## config.mk

```make
export PLATFORM = asap7
export DESIGN_NAME = ifde_branch_ctrl
export DESIGN_NICKNAME = d
export VERILOG_FILES = /design/src/rtl/cpu_pkg.sv /design/src/rtl/bimodal_pht.sv /design/src/rtl/ifde_branch_ctrl.sv
export SDC_FILE = /design/constraint.sdc
export NUM_CORES = 1
export LEC_CHECK = 0
export BUFFER_PORTS_ARGS = -buffer_cell BUFx2_ASAP7_75t_R
export CAP_MARGIN = 30
export CORE_MARGIN = 1
export CORE_UTILIZATION = 50
export CORNER = TC
export DETAILED_ROUTE_END_ITERATION = 6
export GPL_ROUTABILITY_DRIVEN = 0
export GPL_TIMING_DRIVEN = 1
export MAX_ROUTING_LAYER = M5
export PLACE_DENSITY = 0.71
export SLEW_MARGIN = 20
export SYNTH_ARGS = -nofsm -noshare
export SYNTH_HDL_FRONTEND = slang
export SYNTH_SLANG_ARGS = --single-unit
```

## constraint.sdc

```tcl
# times in ps, capacitances in fF
create_clock -name clk -period 620 [get_ports clk]
set_clock_uncertainty 20 [all_clocks]
set_input_delay 0 -clock clk [delete_from_list [all_inputs] [get_ports clk]]
set_output_delay 0 -clock clk [all_outputs]
set_load 1 [all_outputs]
```

## src/rtl/cpu_pkg.sv

```systemverilog
// Shared definitions for the CPU pipeline: branch opcodes, branch-predictor
// FSM states and the branch-offset sign-extension helper.
package cpu_pkg;

    localparam int XLEN = 32;

    localparam logic [5:0] OP_BEQ = 6'b000100;
    localparam logic [5:0] OP_BNE = 6'b000101;

    typedef enum logic {
        IDLE    = 1'b0,
        PENDING = 1'b1
    } bp_state_t;

    function automatic logic [XLEN-1:0] sext17(input logic [16:0] imm);
        return {{(XLEN-17){imm[16]}}, imm};
    endfunction

endpackage

```

## src/rtl/bimodal_pht.sv

```systemverilog
// Bimodal pattern history table: an array of 2-bit saturating counters with
// one read port (prediction) and one update port (resolution).
module bimodal_pht
    import cpu_pkg::*;
#(
    parameter int IDX_W = 4
) (
    input  logic             clk,
    input  logic             rst_n,
    input  logic [IDX_W-1:0] rd_idx,
    output logic             rd_taken,
    input  logic             upd_en,
    input  logic [IDX_W-1:0] upd_idx,
    input  logic             upd_taken
);

    localparam int ENTRIES = 1 << IDX_W;

    logic [1:0] ctr_q [ENTRIES];
    logic [1:0] ctr_d [ENTRIES];

    // NOTE: every always_comb output gets its full default first, so no path leaves it unassigned and no latch is inferred.
    always_comb begin
        ctr_d = ctr_q;
        if (upd_en) begin
            if (upd_taken && (ctr_q[upd_idx] != 2'b11)) begin
                ctr_d[upd_idx] = ctr_q[upd_idx] + 2'd1;
            end else if (!upd_taken && (ctr_q[upd_idx] != 2'b00)) begin
                ctr_d[upd_idx] = ctr_q[upd_idx] - 2'd1;
            end
        end
    end

    // NOTE: the table is built from flops, not RAM, so it can take the async reset to weakly-not-taken.
    always_ff @(posedge clk or negedge rst_n) begin
        if (!rst_n) begin
            for (int i = 0; i < ENTRIES; i++) begin
                ctr_q[i] <= 2'b01;
            end
        end else begin
            ctr_q <= ctr_d;
        end
    end

    // Upper counter bit set means the counter is 2 or 3: predict taken.
    assign rd_taken = ctr_q[rd_idx][1];

endmodule

```

## src/rtl/ifde_branch_ctrl.sv

```systemverilog
// IF/DE pipeline register with decode-side bimodal branch prediction,
// single-outstanding-branch tracking and misprediction recovery.
module ifde_branch_ctrl
    import cpu_pkg::*;
#(
    parameter int N        = 32,
    parameter int PHT_BITS = 4
) (
    input  logic         clk,
    input  logic         rst_n,
    input  logic [N-1:0] if_instr,
    input  logic [N-1:0] if_pcinc4,
    input  logic         if_valid,
    input  logic         hz_stall,
    input  logic         ex_resolve,
    input  logic         ex_taken,
    output logic [N-1:0] id_instr,
    output logic [N-1:0] id_pcinc4,
    output logic         id_valid,
    output logic         BranchTaken,
    output logic [N-1:0] LastPC,
    output logic         Flush,
    output logic         stall_req
);

    bp_state_t           state_q, state_d;
    logic [N-1:0]        id_instr_q, id_instr_d;
    logic [N-1:0]        id_pcinc4_q, id_pcinc4_d;
    logic                id_valid_q, id_valid_d;
    logic                pend_pred_q, pend_pred_d;
    logic [PHT_BITS-1:0] pend_idx_q, pend_idx_d;
    logic [N-1:0]        pend_fall_q, pend_fall_d;
    logic [N-1:0]        pend_tgt_q, pend_tgt_d;
    logic                flush_q, flush_d;
    logic [N-1:0]        last_pc_q, last_pc_d;

    logic [5:0]          opcode;
    logic                is_branch;
    logic                dec_branch;
    logic [N-1:0]        bpc;
    logic [N-1:0]        target;
    logic [PHT_BITS-1:0] dec_idx;
    logic                pred_taken;
    logic                branch_taken;
    logic                stall;
    logic                issue;
    logic                resolve;
    logic                mispredict;

    assign opcode    = id_instr_q[31:26];
    assign is_branch = (opcode == OP_BEQ) || (opcode == OP_BNE);
    // A slot being squashed by a flush is wrong-path and must never issue.
    assign dec_branch = id_valid_q & is_branch & ~flush_q;

    assign bpc     = id_pcinc4_q - N'(4);
    assign target  = bpc + sext17(id_instr_q[16:0]);
    assign dec_idx = bpc[PHT_BITS+1:2];

    bimodal_pht #(
        .IDX_W(PHT_BITS)
    ) u_pht (
        .clk      (clk),
        .rst_n    (rst_n),
        .rd_idx   (dec_idx),
        .rd_taken (pred_taken),
        .upd_en   (resolve),
        .upd_idx  (pend_idx_q),
        .upd_taken(ex_taken)
    );

    assign issue        = dec_branch & (state_q == IDLE) & ~hz_stall;
    assign branch_taken = issue & pred_taken;
    assign stall        = dec_branch & (state_q == PENDING);
    assign resolve      = ex_resolve & (state_q == PENDING);
    assign mispredict   = resolve & (ex_taken != pend_pred_q);

    always_comb begin
        state_d     = state_q;
        pend_pred_d = pend_pred_q;
        pend_idx_d  = pend_idx_q;
        pend_fall_d = pend_fall_q;
        pend_tgt_d  = pend_tgt_q;
        flush_d     = mispredict;
        last_pc_d   = last_pc_q;
        id_instr_d  = id_instr_q;
        id_pcinc4_d = id_pcinc4_q;
        id_valid_d  = id_valid_q;

        case (state_q)
            IDLE: begin
                if (issue) begin
                    state_d     = PENDING;
                    pend_pred_d = pred_taken;
                    pend_idx_d  = dec_idx;
                    pend_fall_d = id_pcinc4_q;
                    pend_tgt_d  = target;
                end
            end
            PENDING: begin
                if (resolve) begin
                    state_d = IDLE;
                end
            end
            default: state_d = IDLE;
        endcase

        if (mispredict) begin
            last_pc_d = ex_taken ? pend_tgt_q : pend_fall_q;
        end

        // The slot after a redirect or flush is wrong-path: squash it, keep the fields.
        if (flush_q || branch_taken) begin
            id_valid_d = 1'b0;
        end else if (!(hz_stall || stall)) begin
            id_instr_d  = if_instr;
            id_pcinc4_d = if_pcinc4;
            id_valid_d  = if_valid;
        end
    end

    // NOTE: sequential state uses non-blocking assignments so every flop samples pre-edge values.
    always_ff @(posedge clk or negedge rst_n) begin
        if (!rst_n) begin
            state_q     <= IDLE;
            id_instr_q  <= '0;
            id_pcinc4_q <= '0;
            id_valid_q  <= 1'b0;
            pend_pred_q <= 1'b0;
            pend_idx_q  <= '0;
            pend_fall_q <= '0;
            pend_tgt_q  <= '0;
            flush_q     <= 1'b0;
            last_pc_q   <= '0;
        end else begin
            state_q     <= state_d;
            id_instr_q  <= id_instr_d;
            id_pcinc4_q <= id_pcinc4_d;
            id_valid_q  <= id_valid_d;
            pend_pred_q <= pend_pred_d;
            pend_idx_q  <= pend_idx_d;
            pend_fall_q <= pend_fall_d;
            pend_tgt_q  <= pend_tgt_d;
            flush_q     <= flush_d;
            last_pc_q   <= last_pc_d;
        end
    end

    assign id_instr    = id_instr_q;
    assign id_pcinc4   = id_pcinc4_q;
    assign id_valid    = id_valid_q;
    assign BranchTaken = branch_taken;
    assign LastPC      = last_pc_q;
    assign Flush       = flush_q;
    assign stall_req   = stall;

endmodule

```

==> results of run 1 <==
## cells in the mapped netlist, drive strengths merged, types with 2 or more instances
master,number,share of area [%]
AOI22,4,0.30
NOR3,7,0.57
AND3,42,1.9
OAI21,23,1.4
OA22,8,0.60
AOI221,8,0.84
OA21,116,6.1
AND4,35,1.8
OA211,19,1.1
XOR2,11,0.90
AO221,6,0.45
AO31,24,2.9
OR5,7,0.42
OA31,2,0.22
AOI211,6,0.54
NAND3,7,0.57
AND5,10,0.78
BUF,90,3.5
OR2,14,0.63
AO22,3,0.20
OR3,30,1.3
AO21,155,6.9
MAJ,6,0.40
INV,130,2.9
AO32,5,0.30
NOR2,106,4.8
OR4,21,1.1
NAND2,116,5.2
AO211,3,0.36
DFFASRHQN,200,39
AND2,90,4.0
OAI22,6,0.45
AOI21,34,2.0
XNOR2,63,5.2
AO33,2,0.15
OA222,2,0.18
## tightest hold or removal path, delay by kind of cell
family	cells	cell delay, ps
AO/OA/AOI/OAI	1	22
buffers and inverters	5	78
AND/OR/NAND/NOR	1	14
## report_power, final
part           internal, W  switching, W
clock network     0.000129      0.000162
logic             0.000402      0.000362
registers         0.000520     0.0000965
total              0.00105      0.000621
## sequential cells by signal (all words and copies together) (netlist names), 4 cells and up
| register | cells |
|---|---|
| pend_idx_q | 4 |
| id_pcinc4 | 32 |
| LastPC | 32 |
| id_instr | 32 |
| pend_fall_q | 32 |
| pend_tgt_q | 32 |
| u_pht.ctr_q | 32 |
## layer usage
metal | up-vias | global-route usage [%]
M4 | 168 | 2.86
M7 | - | -
M5 | 0 | 3.56
M6 | 0 | -
M2 | 9016 | 27.9
M3 | 1177 | 28.9
M1 | 6109 | -
## layout make-up
type / count / area share, %
multi-input cells: 993 / 42.3
inverters: 130 / 2.25
clock inverters: 15 / 0.963
flip-flops and latches: 200 / 30.0
clock buffers: 17 / 1.33
repair buffers: 607 / 18.0
tie cells: 200 / 3.46
well taps: 144 / 1.66
## per-stage QoR
stage | std cells | hold WS [ps] | instance area [um^2] | power, W | worst slack (ps)
after floorplan | 1613 | -46.7 | 204 | 0.00120 | 139
after global routing | 2306 | 1.43 | 253 | 0.00172 | 40.6
after CTS | 2280 | -44.0 | 251 | 0.00166 | 68.9
after global placement | 1867 | -3.28 | 217 | 0.00132 | 82.5
after detailed placement | 1867 | -2.71 | 217 | 0.00133 | 76.7
final | 2306 | 5.57 | 253 | 0.00167 | 49.0
## path summary, 6_finish.rpt
kind                            slack, ps  depth (start not counted)      startpoint        endpoint
worst max-delay path                   49                         12    id_pcinc4[2]    id_instr[26]
worst min register to register         36                          1  u_pht.ctr_q[4]  u_pht.ctr_q[4]
min in group asynchronous               9                          8           rst_n    id_instr[20]
worst max register to register         49                         12    id_pcinc4[2]    id_instr[26]
worst min-delay path                    6                          7        if_valid        id_valid
max in group asynchronous             413                         11           rst_n         state_q
## cells by family (layout without fill, tap and decap cells)
kind of cell	count (synthesis)	after routing	synth area share, %
AOI/OAI and AO/OA	427	427	25.0
and+or+nand+nor	485	485	23.2
adders and majority gates	7	7	0.507
xor gates and xnor gates	74	74	6.08
buffers and inverters	220	769	6.40
DFF	200	200	38.8
other	1	200	0.0224
==> out/metrics.csv, run 1 <==
metric,value,unit
status,finished clean,
drt_iter0_drc,433,
final_cell_mix,"572 x BUFx2, 200 x DFFASRHQNx1, 200 x TIEHIx1, 155 x AO21x1, 130 x INVx1",
syn_to_final_growth,29.4,%
cts_max_path_buffers,2,
avgSynthCellArea,0.138,um^2
slew_headroom,25.6,%
yosys_warnings,1,
grt.total_usage,17.0,%
die_w,21.8,um
vias,16500,
ir_worst_vdd,0.00236,V
post-route-period-util,92.1,%
async_flop_share,100,%
drt_wl_total,5160,um
synth_area,195,um^2
worst_path_max_delay_cell,DFFASRHQNx1,
overflow,0,
cts_buffers,17,
tightest_slew,238,ps
fin_crit,571,ps
crit_type,reg -> reg,
crit_chain,NAND2x1 > XNOR2x2 > OA21x2 > AO221x1 > AO21x1 > AOI21x1 > OR2x2 > NOR2x2 > BUFx10 > NOR2x1 > AO21x1 > BUFx2,
clock-root-buffer,BUFx4,
fp-row-count,72,
pin_count,170,
die_area,474,um^2
firstDrtPassIters,4,
hpwl,3330,um
drive_gt1_share,46.4,%
hp-class,in -> reg,
crit_arrival,627,ps
powerDensity,6610,mW/mm^2
io_buffers,169,
fmaxAchievable,1750,MHz
final_hold_viol_count,0,
htree_levels,4,
max_cap_violations,0,
ant_nets,0,
crit_required,676,ps
finalSetupViolCount,0,
finalMaxSlewViolations,0,
grt_pass1_wl,7960,um
cp-end-kind,register,
ys.flop_type,DFFASRHQNx1,
synth.yosys.seq_area_share,38.8,%
cts_setup_buffers,0,
leakage,179,nW
critical_path.max_stage_delay,101,ps
grt_max_degree,84,
ys_seq_elements,200,
wl_m2,1730,um
yosysUniqueCellTypes,47,
path_buf_inv,2,
ff_latch_area,75.8,um^2
m3_wirelength,2750,um
layout_commonest_cell,BUFx2,
multi_input_area,107,um^2
die_h,21.8,um
drc,0,
fin_setup_tns,0,ps
cp_max_fo,39,
cts_hold_buf,381,
num-nets-final,2220,
cp-start-kind,register,
start_util,51.0,%
syn_inst,1414,
core,383,um^2
avgRoutedWirePerCell,2.24,um
utilization,66.0,%
cts.sinks,200,
clk_pin_slew_worst_paths,20,ps
m4_length,492,um
cp_common_cell,AO21x1,
fill_cells,1855,
clock_latency,92,ps
antenna_cells,0,
grt_pass1_vias,15100,
critPathTopFamily,simple AND/OR/NAND/NOR gates,
via_per_inst,7.14,
cts_tree,built,
rsz0062_at_grt,false,
maxUsedRoutingLayer,M5,
(Power assumes the default switching activity.)
==> inputs of run 2 (changes only) <==
--- a/config.mk
+++ b/config.mk
@@ -7,14 +7,14 @@
 export LEC_CHECK = 0
 export BUFFER_PORTS_ARGS = -buffer_cell BUFx2_ASAP7_75t_R
 export CAP_MARGIN = 30
-export CORE_MARGIN = 1
+export CORE_ASPECT_RATIO = 0.6
 export CORE_UTILIZATION = 50
 export CORNER = TC
 export DETAILED_ROUTE_END_ITERATION = 6
 export GPL_ROUTABILITY_DRIVEN = 0
 export GPL_TIMING_DRIVEN = 1
 export MAX_ROUTING_LAYER = M5
-export PLACE_DENSITY = 0.71
+export PLACE_DENSITY = 0.74
 export SLEW_MARGIN = 20
 export SYNTH_ARGS = -nofsm -noshare
 export SYNTH_HDL_FRONTEND = slang
==> constraint.sdc (replaced) <==
# times in ps, capacitances in fF
create_clock -name clk -period 521 [get_ports clk]
set_clock_uncertainty 20 [all_clocks]
set_input_delay 0 -clock clk [delete_from_list [all_inputs] [get_ports clk]]
set_output_delay 0 -clock clk [all_outputs]
set_load 1 [all_outputs]
==> run 2 against run 1 <==
The flow now finishes with violations (negative hold slack). Worst hold slack worse by 7.0 ps. Die area grew 0.55%. Fmax increased by 12%. Wire length is 6.5% higher. Clock power is 60% higher. Critical path type unchanged. Critical endpoint is now id_instr[10].
==> out/metrics.csv, run 2 (synthesis gave the netlist of run 1 again) <==
metric,value,unit,change
die_h,17.3,um,-20%
powerDensity,8360,mW/mm^2,+27%
hpwl,3600,um,+8.0%
fin_setup_tns,0,ps,unchanged
cts_max_path_buffers,2,,unchanged
num-nets-final,2227,,+0.32%
firstDrtPassIters,4,,unchanged
finalSetupViolCount,0,,unchanged
drc,0,,unchanged
start_util,50.7,%,-0.29 points
status,"complete, but fails checks",,
die_w,27.5,um,+26%
fin_area,255,um^2,+1.0%
fin_crit,509,ps,-62.2 ps
critical_path.max_stage_delay,75,ps,-27 ps
crit_chain,BUFx3 > NAND2x1 > XNOR2x2 > OA21x2 > AO221x1 > AO21x1 > AOI21x1 > OR2x2 > NOR2x2 > BUFx6f > NOR2x1 > AO21x1 > BUFx2,,
fill_cells,1898,,+2.3%
grt_pass1_wl,8280,um,+3.9%
tightest_slew,265,ps,+26.8 ps
core,385,um^2,+0.58%
post-route-period-util,97.7,%,+5.6 points
overflow,0,,unchanged
ir_worst_vdd,0.00341,V,+45%
power_switching,0.000766,W,+23%
combPwrFrac,44.0,%,-1.7 points
clkPwrFrac,21.8,%,+4.4 points
clk_pin_slew_worst_paths,15,ps,-5 ps
grt_pass1_vias,15000,,-0.89%
cp-end-kind,register,,
leakage,183,nW,+2.6%
io_buffers,169,,unchanged
crit_required,563,ps,-113 ps
ant_nets,0,,unchanged
holdWs,-1.46,ps,-7.03 ps
vias,17100,,+3.6%
fp-row-count,56,,-22%
fmaxAchievable,1970,MHz,+12%
utilization,66.3,%,+0.27 points
cts_tree,built,,
hp-class,in -> async,,
final_cell_mix,"562 x BUFx2, 200 x DFFASRHQNx1, 200 x TIEHIx1, 155 x AO21x1, 129 x INVx1",,
cts.sinks,200,,unchanged
cp_max_fo,57,,+46%
die_area,477,um^2,+0.55%
grt.total_usage,17.8,%,+0.85 points
avgRoutedWirePerCell,2.38,um,+6.3%
clock_latency,83,ps,-10 ps
max_cap_violations,0,,unchanged
dpl_cell_area,218,um^2,+0.65%
cp_common_cell,AO21x1,,
pin_count,170,,unchanged
cts_buffers,17,,unchanged
final_hold_viol_count,3,,+3
finalMaxSlewViolations,0,,unchanged
violations,negative hold slack,,
via_per_inst,7.39,,+3.4%
antenna_cells,0,,unchanged
worst_path_max_delay_cell,DFFASRHQNx1,,
drt_iter0_drc,422,,-2.5%
clock-root-buffer,BUFx8,,
placedCellCount,1880,,+0.70%
layout_commonest_cell,BUFx2,,
htree_levels,4,,unchanged
fin_cells,2310,,+0.17%
crit_arrival,551,ps,-76 ps
pwr-share-seq,34.3,%,-2.6 points
drive_gt1_share,46.7,%,+0.22 points
slew_headroom,17.3,%,-8.4 points
drt_wl_total,5500,um,+6.5%
syn_to_final_growth,30.7,%,
rsz0062_at_grt,false,,
grt_max_degree,95,,+13%
power.share.switching,35.8,%,-1.3 points
crit_type,reg -> reg,,
power.internal,0.00137,W,+30%
cp-start-kind,register,,
run 2: layout make-up:
cell class | instances | area [um^2] | share of cell area [%]
clock buffers | 23 | 6.34 | 2.48
well taps | 141 | 4.11 | 1.61
flip-flops and latches | 200 | 75.8 | 29.7
multi-input cells | 993 | 107 | 41.9
clock inverters | 9 | 1.52 | 0.594
tie cells | 200 | 8.75 | 3.42
repair buffers | 614 | 46.1 | 18.1
inverters | 130 | 5.70 | 2.23
run 2: per-stage QoR:
| step | hold WS (ps) | worst slack [ps] | total power [W] |
|---|---|---|---|
| after floorplan | -46.7 | 40.4 | 0.00142 |
| after global placement | 2.87 | 32.7 | 0.00160 |
| after detailed placement | 3.95 | 24.0 | 0.00161 |
| after CTS | -32.7 | 13.1 | 0.00212 |
| after global routing | 1.25 | 1.75 | 0.00220 |
| final | -1.46 | 12.2 | 0.00214 |
run 2: per-layer routing:
layer / track usage [%] / vias up / wire length, um
M6: - / 0 / 0
M3: 24.3 / 1480 / 2400
M4: 5.35 / 166 / 819
M2: 35.5 / 9296 / 2130
M1: - / 6123 / -
M5: 2.62 / 0 / 139
M7: - / - / 0
run 2: worst max-delay path: cells and delay by family, from the launching register on:
kind	cells	cell delay (ps)
buffers and inverters	3	96
AO/OA/AOI/OAI	5	120
XOR/XNOR	1	55
AND/OR/NAND/NOR	4	102
flip-flops	1	74
run 2: path summary, 6_finish.rpt:
check / slack (ps) / endpoint / startpoint / cells past startpoint
max in group asynchronous: 370 / u_pht.ctr_q[12] / rst_n / 6
setup / recovery: 12 / id_instr[10] / id_pcinc4[2] / 13
hold / removal: -1 / LastPC[5] / rst_n / 6
hold reg to reg: 37 / u_pht.ctr_q[22] / u_pht.ctr_q[22] / 1
setup reg to reg: 12 / id_instr[10] / id_pcinc4[2] / 13
min in group clk: 4 / id_instr[7] / if_instr[7] / 7
run 2: power by group through the flow:
stage	combinational (W)	clock [W]	sequential, W
4_1_cts	0.000923	0.000464	0.000730
3_3_place_gp	0.000862	0	0.000737
2_1_floorplan	0.000715	0	0.000709
3_5_place_dp	0.000868	0	0.000739
6_report	0.000939	0.000465	0.000732
5_1_grt	0.000978	0.000481	0.000740
run 2: timing repair:
| item | 4_1_cts | 5_1_grt |
|---|---|---|
| setup buffers | 0 | 4 |
| hold buffers | 384 | 10 |
| hold endpoints to repair | 169 | 5 |
| setup endpoints to repair | 0 | 3 |
==> inputs of run 3 (changes only) <==
--- a/config.mk
+++ b/config.mk
@@ -7,14 +7,17 @@
 export LEC_CHECK = 0
 export BUFFER_PORTS_ARGS = -buffer_cell BUFx2_ASAP7_75t_R
 export CAP_MARGIN = 30
+export CELL_PAD_IN_SITES_DETAIL_PLACEMENT = 1
+export CELL_PAD_IN_SITES_GLOBAL_PLACEMENT = 2
 export CORE_ASPECT_RATIO = 0.6
-export CORE_UTILIZATION = 50
+export CORE_UTILIZATION = 36
 export CORNER = TC
 export DETAILED_ROUTE_END_ITERATION = 6
 export GPL_ROUTABILITY_DRIVEN = 0
 export GPL_TIMING_DRIVEN = 1
+export HOLD_SLACK_MARGIN = 6.0
 export MAX_ROUTING_LAYER = M5
-export PLACE_DENSITY = 0.74
+export PLACE_DENSITY_LB_ADDON = 0.1
 export SLEW_MARGIN = 20
 export SYNTH_ARGS = -nofsm -noshare
 export SYNTH_HDL_FRONTEND = slang
==> run 3 against run 2 <==
The run now ends clean. Fmax grew 1.1%. Sequential share of layout area shrank 0.36 points. Setup slack gained 5.8 ps. Combinational power grew 2.3%. Non-clock buffer count grew 26. Power grew 0.57%. Flip-flop and latch count is the same. Count of clock-buffer cells in the layout shrank 5. Final area grew 1.2%. Largest power group unchanged.
==> out/metrics.csv, run 3 (synthesis gave the netlist of run 1 again) <==
metric,value,unit,change
status,finished clean,,
crit_arrival,538,ps,-13 ps
fp-row-count,66,,+18%
hpwl,4390,um,+22%
vias,17100,,unchanged
via_per_inst,7.23,,-2.2%
cts_buffers,17,,unchanged
overflow,0,,unchanged
drc,0,,unchanged
num-nets-final,2253,,+1.2%
cp-end-kind,register,,
grt_pass1_wl,9420,um,+14%
crit_required,556,ps,-8 ps
power_switching,0.000802,W,+4.7%
fin_crit,503,ps,-5.78 ps
fill_cells,3676,,+94%
grt_max_degree,95,,unchanged
p_total,0.00215,W,+0.57%
drt_iter0_drc,344,,-18%
die_w,32.1,um,+17%
ff_latch_area,75.8,um^2,unchanged
start_util,36.5,%,-14 points
clk_pin_slew_worst_paths,16,ps,about the same
grt.total_usage,15.5,%,-2.3 points
slew_headroom,31.1,%,+14 points
die_h,20.1,um,+16%
drt_wl_total,6550,um,+19%
pin_count,170,,unchanged
clkPwrFrac,21.3,%,-0.5 points
pwr-share-seq,34.0,%,-0.3 points
clock-root-buffer,BUFx8,,
io_buffers,169,,unchanged
placedCellCount,1921,,+2.2%
power.share.switching,37.3,%,+1.5 points
fin_area,259,um^2,+1.2%
fin_cells,2361,,+2.2%
antenna_cells,0,,unchanged
firstDrtPassIters,4,,unchanged
cts_tree,built,,
final_cell_mix,"573 x BUFx2, 200 x DFFASRHQNx1, 200 x TIEHIx1, 155 x AO21x1, 128 x INVx1",,
powerDensity,8310,mW/mm^2,-0.65%
max_cap_violations,0,,unchanged
ant_nets,0,,unchanged
final_hold_viol_count,0,,-3
layout_commonest_cell,BUFx2,,
multi_input_area,107,um^2,unchanged
hp-class,in -> reg,,
finalSetupViolCount,0,,unchanged
cp-start-kind,register,,
combPwrFrac,44.7,%,+0.7 points
tightest_slew,220,ps,-44.4 ps
htree_levels,4,,unchanged
cts_max_path_buffers,2,,unchanged
power.internal,0.00135,W,-1.7%
finalMaxSlewViolations,0,,unchanged
core,535,um^2,+39%
syn_to_final_growth,32.3,%,
fmaxAchievable,1990,MHz,+1.1%
rsz0062_at_grt,false,,
post-route-period-util,96.6,%,-1.1 points
cts.sinks,200,,unchanged
ir_worst_vdd,0.00395,V,+16%
fin_setup_tns,0,ps,unchanged
drive_gt1_share,47.3,%,+0.68 points
cp_max_fo,8,,-86%
avgRoutedWirePerCell,2.77,um,+17%
grt_pass1_vias,15100,,+0.96%
clock_latency,86,ps,+3 ps
dpl_cell_area,221,um^2,+1.0%
leakage,186,nW,+1.3%
crit_type,reg -> reg,,
die_area,643,um^2,+35%
[run 3: worst paths after layout]
path                                startpoint              to  slack, ps  cells after the start
worst min register to register  u_pht.ctr_q[2]  u_pht.ctr_q[2]         37                      1
worst max-delay path              id_pcinc4[5]  pend_tgt_q[26]         18                     10
worst min-delay path                  ex_taken       LastPC[9]         11                      5
worst max register to register    id_pcinc4[5]  pend_tgt_q[26]         18                     10
min in group asynchronous                rst_n     pend_pred_q         15                      7
max in group asynchronous                rst_n  u_pht.ctr_q[3]        326                      8
[run 3: cell type report]
type,count,share of cell area (%)
Clock inverter,14,0.998
Inverter,130,2.21
Sequential cell,200,29.3
Tap cell,166,1.87
Timing Repair Buffer,640,18.7
Clock buffer,18,2.08
Tie cell,200,3.38
Multi-Input combinational cell,993,41.4
[run 3: power by group through the flow]
stage / registers [W] / clock network, W / logic [W]
finish: 0.000731 / 0.000457 / 0.000961
global route: 0.000739 / 0.000474 / 0.00101
CTS: 0.000729 / 0.000460 / 0.000951
detailed placement: 0.000738 / 0 / 0.000899
global placement: 0.000737 / 0 / 0.000895
floorplan: 0.000709 / 0 / 0.000715
[run 3: worst max-delay path, cell delays in order (launching register included)]
cell and delay [ps]:
DFFASRHQNx1 79, INVx1 53, XNOR2x2 61, OR2x2 32, MAJx2 29, OA22x2 26
AND4x1 29, AOI21x1 28, AOI211x1 49, OA211x2 50, AOI221x1 15
[run 3: routing by layer]
layer	part of all wire, %	wire length (um)	up-vias	track usage (%)
M1	-	-	6175	-
M2	47	3100	9752	33.2
M3	41	2680	1010	19.6
M4	10	655	128	4.51
M5	1.6	108	0	1.80
M6	0	0	0	-
M7	0	0	-	-
[run 3: repair_timing]
item / in CTS / in global routing
hold buffers: 393 / 12
endpoints found under the setup margin: 0 / 3
hold endpoints to repair: 317 / 4
setup buffers: 0 / 3
[run 3: per-stage QoR]
step	util [%]	setup WS (ps)	hold slack [ps]
CTS	48.1	14.5	-39.3
global route	48.3	1.29	10.7
finish	48.3	18.0	11.0
global placement	41.2	26.8	-20.7
detailed placement	41.2	22.4	-17.4
floorplan	-	40.4	-46.7
